File: src/rtl/acc_differencer.sv
// Recovers per-cycle addends from a stream of accumulated values and
// queues them in a small output FIFO with valid/ready on both sides.
module acc_differencer #(
    parameter int unsigned WIDTH      = 8,
    parameter int unsigned FIFO_DEPTH = 4
) (
    input  logic                            clk,
    input  logic                            reset,
    input  logic                            in_valid,
    output logic                            in_ready,
    input  logic [WIDTH-1:0]                in_data,
    input  logic                            in_first,
    output logic                            out_valid,
    input  logic                            out_ready,
    output logic [WIDTH-1:0]                out_data,
    output logic                            out_first,
    output logic                            out_borrow,
    output logic [$clog2(FIFO_DEPTH):0]     level
);

    localparam int unsigned PTR_W = $clog2(FIFO_DEPTH);
    localparam int unsigned LVL_W = PTR_W + 1;

    typedef struct packed {
        logic             first;
        logic             borrow;
        logic [WIDTH-1:0] diff;
    } entry_t;

    typedef enum logic {
        NO_PREV   = 1'b0,
        HAVE_PREV = 1'b1
    } state_t;

    state_t             state;
    state_t             state_nxt;
    logic [WIDTH-1:0]   prev;
    logic [WIDTH-1:0]   prev_nxt;
    entry_t             push_entry;
    logic [WIDTH:0]     sub_c;

    entry_t             mem [FIFO_DEPTH];
    logic [PTR_W-1:0]   wr_ptr;
    logic [PTR_W-1:0]   rd_ptr;
    entry_t             head_c;

    logic               accept;
    logic               pop;

    // Handshake qualification; in_ready depends only on stored occupancy
    assign in_ready  = (level != LVL_W'(FIFO_DEPTH));
    assign out_valid = (level != '0);
    assign accept    = in_valid & in_ready;
    assign pop       = out_valid & out_ready;

    // State and previous-value register
    always_ff @(posedge clk or posedge reset) begin
        if (reset) begin
            state <= NO_PREV;
            prev  <= '0;
        end else begin
            state <= state_nxt;
            prev  <= prev_nxt;
        end
    end

    // Next state and entry to push; subtraction carries one extra bit for borrow
    always_comb begin
        state_nxt  = state;
        prev_nxt   = prev;
        push_entry = '0;
        sub_c      = {1'b0, in_data} - {1'b0, prev};
        if (accept) begin
            prev_nxt = in_data;
            if ((state == NO_PREV) || in_first) begin
                push_entry.first  = 1'b1;
                push_entry.borrow = 1'b0;
                push_entry.diff   = in_data;
                state_nxt         = HAVE_PREV;
            end else begin
                push_entry.first  = 1'b0;
                push_entry.borrow = sub_c[WIDTH];
                push_entry.diff   = sub_c[WIDTH-1:0];
            end
        end
    end

    // FIFO storage; contents need no reset since outputs are gated by out_valid
    always_ff @(posedge clk) begin
        if (accept) begin
            mem[wr_ptr] <= push_entry;
        end
    end

    // FIFO pointers and occupancy
    always_ff @(posedge clk or posedge reset) begin
        if (reset) begin
            wr_ptr <= '0;
            rd_ptr <= '0;
            level  <= '0;
        end else begin
            if (accept) begin
                wr_ptr <= wr_ptr + PTR_W'(1);
            end
            if (pop) begin
                rd_ptr <= rd_ptr + PTR_W'(1);
            end
            case ({accept, pop})
                2'b10:   level <= level + LVL_W'(1);
                2'b01:   level <= level - LVL_W'(1);
                default: level <= level;
            endcase
        end
    end

    // Head entry, forced to zero while the FIFO is empty
    assign head_c     = mem[rd_ptr];
    assign out_data   = out_valid ? head_c.diff   : '0;
    assign out_first  = out_valid ? head_c.first  : 1'b0;
    assign out_borrow = out_valid ? head_c.borrow : 1'b0;

endmodule

File: config.mk
export PLATFORM = asap7
export DESIGN_NAME = acc_differencer
export DESIGN_NICKNAME = d
export VERILOG_FILES = /design/src/rtl/acc_differencer.sv
export SDC_FILE = /design/constraint.sdc
export NUM_CORES = 1
export LEC_CHECK = 0
export ABC_AREA = 1
export BUFFER_PORTS_ARGS = -buffer_cell BUFx2_ASAP7_75t_R
export CAP_MARGIN = 20
export CORE_ASPECT_RATIO = 1.4
export CORE_MARGIN = 1
export CORE_UTILIZATION = 49
export CORNER = WC
export DETAILED_ROUTE_END_ITERATION = 10
export GPL_ROUTABILITY_DRIVEN = 0
export PLACE_DENSITY = 0.75
export SYNTH_ARGS = -nofsm -noshare
export SYNTH_HDL_FRONTEND = slang
export SYNTH_SLANG_ARGS = --single-unit
export TNS_END_PERCENT = 30
File: constraint.sdc
# times in ps, capacitances in fF
create_clock -name clk -period 500 [get_ports clk]
set_input_delay 75 -clock clk [delete_from_list [all_inputs] [get_ports clk]]
set_output_delay 75 -clock clk [all_outputs]
set_load 2 [all_outputs]
==> metrics.csv, run 1 <==
metric;value;unit
power_density;12500;mW/mm2
status;completed;
drv_slew;0;
grt-ovfl-total;0;
setup-tns-final;0;ps
cp.arrival;401;ps
hpwl;624;um
layout_min_cycle_time;476;ps
fmax;2100;MHz
required;425;ps
num_rows;42;
hold_viol_final;0;
cts_buffers;5;
synth_seq_cells;56;
grt_usage;0.0751;
htree_levels;2;
synth_cells;342;
viasPerCell;6.18;
async_flop_share;0.286;
wl_m2;290;um
route.m3.wl;417;um
crit_path_start_kind;flip-flop;
cts_root_buf;BUFx4;
wl_per_cell;1.66;um
top_level_ports;28;
synth.distinct_cells;34;
grt_pass1_vias;2869;
clock_path_buffers;2;
postCtsSetupBuffers;0;
path_max_fanout;18;
cts_hold_buf;0;
yosys_warnings;1;
ys.flop_type;DFFHQNx1;
finalCritPeriodShare;0.952;
vias;2893;
static-leakage-power;0.500;uW
fin_nets;397;
drive_gt1_frac;0.318;
die_height;13.5;um
finalClockSkew;6.19;ps
core-area;92.5;um2
drtIter0Drc;28;
maxCapViolCount;0;
synth_top_area_share;0.253;
firstDrtPassIters;2;
cts_resized;0;
routed_wirelength;777;um
rsz0062_at_grt;false;
setup_viol;0;
yosys-top-cells-area;DFFHQNx1 (25%), AOI21x1 (14%), DFFASRHQNx1 (13%);
worstSetupPathType;reg2out;
seq_area_frac_synth;0.385;
post-route-drc-count;0;
end_kind;output pin;
start_util;0.499;
syn_area;46.1;um2
vdd_drop_max;0.00290;V
fill_cells;492;
worstMarginPinSlew;231;ps
die_area;137;um2
clk_pin_slew;45;ps
antenna_left;0;
max_slew_margin;0.279;
num_antenna_cells;0;
area_growth;11.1;%
yosys.area.top_type;DFFHQNx1;
grt_pass1_wl;1320;um
total_power;640;uW
insertion_delay;88;ps
hold_path.class;in2reg;
dr_wl_m4;49;um
clock-sinks;56;
placement.io_buffers;27;
die_x;10.2;um
grt_max_degree;21;
syn_avg_cell_area;0.135;um2
tritoncts;done;
==> area by class of cell <==
| class | count | area [um2] | share of cell area |
|---|---|---|---|
| Multi-Input combinational cell | 242 | 25.6 | 0.500 |
| Sequential cell | 56 | 17.7 | 0.346 |
| Timing Repair Buffer | 34 | 2.54 | 0.0495 |
| Tap cell | 84 | 2.45 | 0.0478 |
| Inverter | 28 | 1.40 | 0.0273 |
| Tie cell | 16 | 0.700 | 0.0137 |
| Clock buffer | 6 | 0.627 | 0.0122 |
| Clock inverter | 2 | 0.175 | 0.00341 |
==> state kept, by name (all words and copies together), names as in the netlist <==
name,cells
level,3
mem,40
prev,8
rd_ptr,2
state,1
wr_ptr,2
==> metal layers <==
metal  vias up  part of all wire  global-route usage
M2        1581              0.37               0.159
M3         102              0.54               0.162
M6           0                 0                   0
M7           -                 0                   0
M5           0             0.024              0.0214
M1        1188                 -                   -
M4          22             0.063              0.0216
==> synthesized netlist by cell type, types with 6 or more instances <==
| cell | count |
|---|---|
| AOI21x1 | 57 |
| AO21x1 | 53 |
| AND2x2 | 43 |
| DFFHQNx1 | 40 |
| NOR2x1 | 24 |
| INVx1 | 21 |
| DFFASRHQNx1 | 16 |
| NAND2x1 | 13 |
| BUFx2 | 10 |
| XOR2x2 | 10 |
| AND3x1 | 6 |
| XNOR2x2 | 6 |
==> worst max-delay path, stage by stage, from the launching register on <==
cell and delay, ps:
DFFASRHQNx1 101, INVx1 39, BUFx4f 53, AO21x1 35, AO21x1 29, AOI21x1 16
BUFx2 39
==> kinds of logic (layout without fill, tap and decap cells) <==
| group | Yosys count | in the layout | synth area share |
|---|---|---|---|
| adder cells (fa/ha/maj) | 2 | 2 | 0.00727 |
| buffers and inverters | 43 | 70 | 0.0588 |
| AND/OR/NAND/NOR | 102 | 102 | 0.214 |
| other | 1 | 16 | 0.000949 |
| flip-flops | 56 | 56 | 0.385 |
| AO/OA/AOI/OAI | 122 | 122 | 0.279 |
| XOR/XNOR | 16 | 16 | 0.0557 |
==> power breakdown <==
group          leakage [uW]  internal (uW)  switching (uW)
clock                0.0130           18.9            33.5
combinational         0.322            176             181
sequential            0.165            195            35.0
==> final timing paths <==
path,slack (ps),to,cells past startpoint,start
worst max register to register,44,mem[2][5]$_DFFE_PP_,7,level[0]$_DFFE_PP0P_
max in group asynchronous,411,wr_ptr[1]$_DFFE_PP0P_,2,reset
worst min register to register,76,mem[0][0]$_DFFE_PP_,1,mem[0][0]$_DFFE_PP_
worst min-delay path,23,prev[0]$_DFFE_PP0P_,2,in_data[0]
min in group asynchronous,36,rd_ptr[0]$_DFFE_PP0P_,2,reset
worst max-delay path,24,out_data[2],6,rd_ptr[1]$_DFFE_PP0P_
==> layout by cell type (no fill, tap or decap), types with 2 or more instances in the layout <==
cell	count
XNOR2x2	6
AND2x2	43
OAI21x1	5
INVx5	2
BUFx2	32
TIEHIx1	16
AOI22x1	4
BUFx4	5
NAND2x1	13
DFFHQNx1	40
AO21x1	53
AOI21x1	57
NAND2x2	4
AND3x4	3
OR3x1	2
INVx3	3
INVx2	4
NAND3x1	2
XOR2x2	10
AND3x1	6
NOR2x1	24
DFFASRHQNx1	16
BUFx4f	2
INVx1	21
OAI22x1	2
==> per-stage QoR <==
stage	utilization	area (um2)	instances	setup WS [ps]	hold slack (ps)
after floorplan	-	46.8	357	94.0	72.7
after global placement	0.545	50.4	460	61.2	76.3
after detailed placement	0.545	50.4	460	56.5	77.0
after CTS	0.554	51.2	468	12.9	20.6
after global routing	0.554	51.2	468	5.21	20.0
final	0.554	51.2	468	24.1	23.4
No activity file was read; power rests on OpenSTA's default activity.
==> inputs of run 2 (changes only) <==
==> constraint.sdc (replaced) <==
# times in ps, capacitances in fF
create_clock -name clk -period 500 [get_ports clk]
set_input_delay 25 -clock clk [delete_from_list [all_inputs] [get_ports clk]]
set_output_delay 25 -clock clk [all_outputs]
set_load 2 [all_outputs]
==> metrics.csv, run 2 (same netlist as run 1, synthesis figures left out) <==
metric;value;unit;change
num_rows;42;;unchanged
p_seq_frac;0.360;;was 0.359
status;completed;;unchanged
end_kind;output pin;;unchanged
start_util;0.499;;unchanged
placement.io_buffers;27;;unchanged
grt_pass1_vias;2936;;was 2869
clk_pin_slew;48;ps;was 45 ps
post-route-drc-count;0;;unchanged
layout_min_cycle_time;464;ps;was 476 ps
antenna_left;0;;unchanged
layout_commonest_cell;AOI21x1;;unchanged
die_height;13.5;um;unchanged
insertion_delay;87;ps;was 88 ps
top_level_ports;28;;unchanged
worstMarginPinSlew;231;ps;about the same
num_antenna_cells;0;;unchanged
final_cells;483;;was 468
grt_pass1_wl;1300;um;was 1320 um
power_density;12200;mW/mm2;was 12500 mW/mm2
hpwl;610;um;was 624 um
wl_per_cell;1.59;um;was 1.66 um
path_cells;INVx1 > AO21x1 > AO21x1 > AOI21x1 > BUFx2;;was INVx1 > BUFx4f > AO21x1 > AO21x1 > AOI21x1 > BUFx2
die_area;137;um2;unchanged
vdd_drop_max;0.00271;V;was 0.00290 V
firstDrtPassIters;2;;unchanged
clockPowerShare;0.080;;was 0.082
core-area;92.5;um2;unchanged
hold_path.class;in2reg;;unchanged
setup-tns-final;0;ps;unchanged
fmax;2160;MHz;was 2100 MHz
setup_viol;0;;unchanged
clock_path_buffers;2;;unchanged
max_slew_margin;0.280;;was 0.279
rsz0062_at_grt;false;;unchanged
grt_usage;0.0739;;was 0.0751
postCtsSetupBuffers;0;;unchanged
viasPerCell;6.11;;was 6.18
finalClockSkew;5.92;ps;was 6.19 ps
crit_path_start_kind;flip-flop;;unchanged
crit_slowest_cell;INVx1;;was DFFASRHQNx1
p_int;388;uW;was 390 uW
required;475;ps;was 425 ps
routed_wirelength;770;um;was 777 um
grt-ovfl-total;0;;unchanged
layout_common_cells;AOI21x1 (57), AO21x1 (53), BUFx2 (50);;was AOI21x1 (57), AO21x1 (53), AND2x2 (43)
largest_reg_flops;40;;unchanged
comb_power_share;0.559;;about the same
switchingPower;249;uW;was 250 uW
finalCritPeriodShare;0.927;;was 0.952
vias;2952;;was 2893
worst_path_most_repeated_cell;AO21x1;;unchanged
top_regs;mem: 40 flops, prev: 8 flops, level: 3 flops;;unchanged
path_max_fanout;21;;was 18
hold_viol_final;0;;unchanged
htree_levels;2;;unchanged
worstSetupPathType;reg2out;;unchanged
drtIter0Drc;10;;was 28
static-leakage-power;0.513;uW;was 0.500 uW
drv_slew;0;;unchanged
cts_root_buf;BUFx4;;unchanged
clock-sinks;56;;unchanged
route.m3.wl;408;um;was 417 um
wl_m2;300;um;was 290 um
area_growth;13.3;%;was 11.1%
p_sw_frac;0.390;;was 0.391
dr_wl_m4;42;um;was 49 um
cp.arrival;439;ps;was 401 ps
cts_buffers;5;;unchanged
drive_gt1_frac;0.343;;was 0.318
largest-register;mem;;unchanged
crit_family;buffers and inverters;;unchanged
crit_buf_inv;2;;was 3
die_x;10.2;um;unchanged
max_stage_delay;112;ps;was 101 ps
place_inst;459;;was 460
fin_nets;412;;was 397
maxCapViolCount;0;;unchanged
tritoncts;done;;unchanged
grt_max_degree;22;;was 21
[run 2: changes by cell type in the layout (fill, tap and decap cells not counted), sizes merged]
cell	delta
BUF	+15
[run 2: cell type report]
class,count,area (um2)
clock inverter,2,0.190
multi-input combinational,242,25.6
inverter,28,1.40
tie,16,0.700
fill,490,40.2
sequential,56,17.7
clock buffer,6,0.583
timing repair buffer,49,3.57
tap,84,2.45
[run 2: worst paths after layout]
check | slack [ps] | from | cells after the start | to
setup / recovery | 36 | rd_ptr[1]$_DFFE_PP0P_ | 5 | out_first
hold / removal | 6 | in_data[2] | 3 | prev[2]$_DFFE_PP0P_
setup reg to reg | 50 | level[0]$_DFFE_PP0P_ | 7 | mem[2][5]$_DFFE_PP_
min in group asynchronous | 15 | reset | 3 | rd_ptr[1]$_DFFE_PP0P_
hold reg to reg | 76 | mem[2][0]$_DFFE_PP_ | 1 | mem[2][0]$_DFFE_PP_
max in group asynchronous | 434 | reset | 3 | prev[4]$_DFFE_PP0P_
[run 2: worst register-to-register path, stage by stage, from the launching register on]
cell         delay, ps
DFFASRHQNx1        120
AND2x4              48
NAND2x2             23
AND2x6              62
AND3x4              77
INVx2               40
AND2x2              43
AOI21x1             17
[run 2: power groups by stage]
stage | clock, uW | combinational, uW | sequential (uW)
after floorplan | 0 | 310 | 229
after global placement | 0 | 354 | 234
after detailed placement | 0 | 357 | 235
after CTS | 52.2 | 360 | 230
after global routing | 54.8 | 377 | 233
final | 51.2 | 357 | 230
[run 2: metrics by stage]
step	total power [uW]	cell area, um2	setup WS (ps)	utilization	hold WS, ps
finish	637	52.2	36.3	0.565	5.88
global route	665	52.2	18.3	0.565	1.82
CTS	642	52.2	35.6	0.564	0.669
detailed placement	592	50.3	58.5	0.544	74.5
global placement	588	50.3	64.3	0.544	74.4
floorplan	540	46.8	94.0	-	35.6
[run 2: layer usage]
layer  GRT usage  share of wire  vias up
M1             -              -     1218
M2         0.157           0.39     1620
M3         0.161           0.53       94
M4        0.0191          0.055       20
M5        0.0202          0.025        0
M6             0              0        0
M7             0              0        -
[run 2: what timing repair did]
item / CTS / global route
endpoints found under the hold margin: 27 / 1
hold buffers: 15 / 1
resized for setup: 0 / 0
==> inputs of run 3 (changes only) <==
--- a/config.mk
+++ b/config.mk
@@ -13,7 +13,8 @@
 export CORE_UTILIZATION = 49
 export CORNER = WC
 export DETAILED_ROUTE_END_ITERATION = 10
-export GPL_ROUTABILITY_DRIVEN = 0
+export GPL_ROUTABILITY_DRIVEN = 1
+export MAX_ROUTING_LAYER = M5
 export PLACE_DENSITY = 0.75
 export SYNTH_ARGS = -nofsm -noshare
 export SYNTH_HDL_FRONTEND = slang
==> metrics.csv, run 3 (same netlist as run 1, synthesis figures left out) <==
metric;value;unit;change
placedInstanceArea;50.3;um2;unchanged
route.m3.wl;432;um;was 408 um
wl_per_cell;1.63;um;was 1.59 um
dr_wl_m4;27;um;was 42 um
largest-register;mem;;unchanged
drtIter0Drc;22;;was 10
layout_common_cells;AOI21x1 (57), AO21x1 (53), BUFx2 (49);;was AOI21x1 (57), AO21x1 (53), BUFx2 (50)
multi_input_area;25.6;um2;unchanged
die_x;10.2;um;unchanged
cts_resized;0;;unchanged
top_layer;M5;;unchanged
die_area;137;um2;unchanged
grt_usage;0.100;;was 0.0739
postCtsSetupBuffers;0;;unchanged
post-route-drc-count;0;;unchanged
crit_family;buffers and inverters;;unchanged
wl_m2;310;um;was 300 um
viasPerCell;6.06;;was 6.11
maxCapViolCount;0;;unchanged
fmax;2170;MHz;was 2160 MHz
setup_viol;0;;unchanged
tritoncts;done;;unchanged
max_slew_margin;0.276;;was 0.280
finalClockSkew;6.31;ps;was 5.92 ps
end_kind;output pin;;unchanged
clock_path_buffers;2;;unchanged
hold_viol_final;0;;unchanged
drive_gt1_frac;0.343;;unchanged
die_height;13.5;um;unchanged
area_growth;14.9;%;was 13.3%
setup-tns-final;0;ps;unchanged
finalCritPeriodShare;0.923;;was 0.927
static-leakage-power;0.530;uW;was 0.513 uW
layout_commonest_cell;AOI21x1;;unchanged
num_antenna_cells;0;;unchanged
num_rows;42;;unchanged
insertion_delay;87;ps;about the same
worst_path_most_repeated_cell;AO21x1;;unchanged
vdd_drop_max;0.00313;V;was 0.00271 V
status;completed;;unchanged
placement.io_buffers;27;;unchanged
antenna_left;0;;unchanged
path_cells;INVx1 > AO21x1 > AO21x1 > AOI21x1 > BUFx2;;unchanged
power_density;12600;mW/mm2;was 12200 mW/mm2
regArea;17.7;um2;unchanged
clock-sinks;56;;unchanged
hold_path.class;in2reg;;unchanged
layout_min_cycle_time;462;ps;was 464 ps
fin_nets;412;;unchanged
grt_pass1_wl;1340;um;was 1300 um
grt_pass1_vias;2903;;was 2936
final_area;53.0;um2;was 52.2 um2
cts_root_buf;BUFx4;;unchanged
rsz0062_at_grt;false;;unchanged
crit_path_start_kind;flip-flop;;unchanged
grt-ovfl-total;0;;unchanged
start_util;0.499;;unchanged
fill_cells;475;;was 490
core-area;92.5;um2;unchanged
crit_buf_inv;2;;unchanged
place_congestion;0.579;;
largest_reg_flops;40;;unchanged
hold_depth;3;;unchanged
crit_cells;5;;unchanged
hpwl;622;um;was 610 um
firstDrtPassIters;4;;was 2
top_regs;mem: 40 flops, prev: 8 flops, level: 3 flops;;unchanged
worstSetupPathType;reg2out;;unchanged
path_max_fanout;21;;unchanged
worstMarginPinSlew;232;ps;was 231 ps
cts_buffers;5;;unchanged
crit_slowest_cell;INVx1;;unchanged
required;475;ps;about the same
r2r_cells;7;;unchanged
vias;2928;;was 2952
drv_slew;0;;unchanged
clk_pin_slew;48;ps;about the same
routed_wirelength;789;um;was 770 um
top_level_ports;28;;unchanged
cp.arrival;437;ps;was 439 ps
max_stage_delay;111;ps;was 112 ps
htree_levels;2;;unchanged
grt_max_degree;22;;unchanged
## run 3: cell types whose count changed in the layout (fill, tap and decap cells not counted), sizes merged
| cell | delta |
|---|---|
| BUF | +2 |
| INV | -2 |
## run 3: worst paths after layout
check / startpoint / end / slack [ps]
max: rd_ptr[1]$_DFFE_PP0P_ / out_first / 38
min: in_data[3] / prev[3]$_DFFE_PP0P_ / 4
min in group asynchronous: reset / rd_ptr[0]$_DFFE_PP0P_ / 15
min reg2reg: mem[3][0]$_DFFE_PP_ / mem[3][0]$_DFFE_PP_ / 77
max in group asynchronous: reset / prev[7]$_DFFE_PP0P_ / 435
max reg2reg: level[0]$_DFFE_PP0P_ / mem[2][3]$_DFFE_PP_ / 50
## run 3: repair_timing
item | 4_1_cts | 5_1_grt
endpoints found under the setup margin | 0 | 0
hold buffers | 16 | 0
hold endpoints to repair | 30 | 0
## run 3: worst reg2reg max path: cells and delay by family, from the launching register on
kind                   cells  stage delay (ps)
AOI/OAI and AO/OA          1               17
buffers and inverters      1               39
DFF                        1              119
and+or+nand+nor            5              252
## run 3: per-stage QoR
| stage | std cells | hold slack [ps] | total power [uW] | setup WS (ps) | utilization |
|---|---|---|---|---|---|
| 2_1_floorplan | 357 | 35.6 | 540 | 94.0 | - |
| 3_3_place_gp | 459 | 74.6 | 589 | 61.3 | 0.544 |
| 3_5_place_dp | 459 | 74.4 | 593 | 58.4 | 0.544 |
| 4_1_cts | 483 | 2.23 | 674 | 35.4 | 0.573 |
| 5_1_grt | 483 | 2.37 | 698 | 13.6 | 0.573 |
| 6_report | 483 | 3.59 | 669 | 38.3 | 0.573 |
## run 3: layout make-up
type,instances,area share
Timing Repair Buffer,49,0.0674
Sequential cell,56,0.335
Tap cell,84,0.0462
Clock buffer,8,0.0284
Inverter,28,0.0264
Multi-Input combinational cell,242,0.484
Tie cell,16,0.0132
## run 3: report_power, final
group,internal (uW),switching [uW]
logic,176,181
registers,195,35.2
clock network,48.4,33.9
total,419,250
## run 3: metal layers
layer / track usage / up-vias
M1: - / 1218
M7: - / -
M6: - / 0
M2: 0.161 / 1623
M4: 0.0167 / 19
M5: 0.0220 / 0
M3: 0.171 / 68
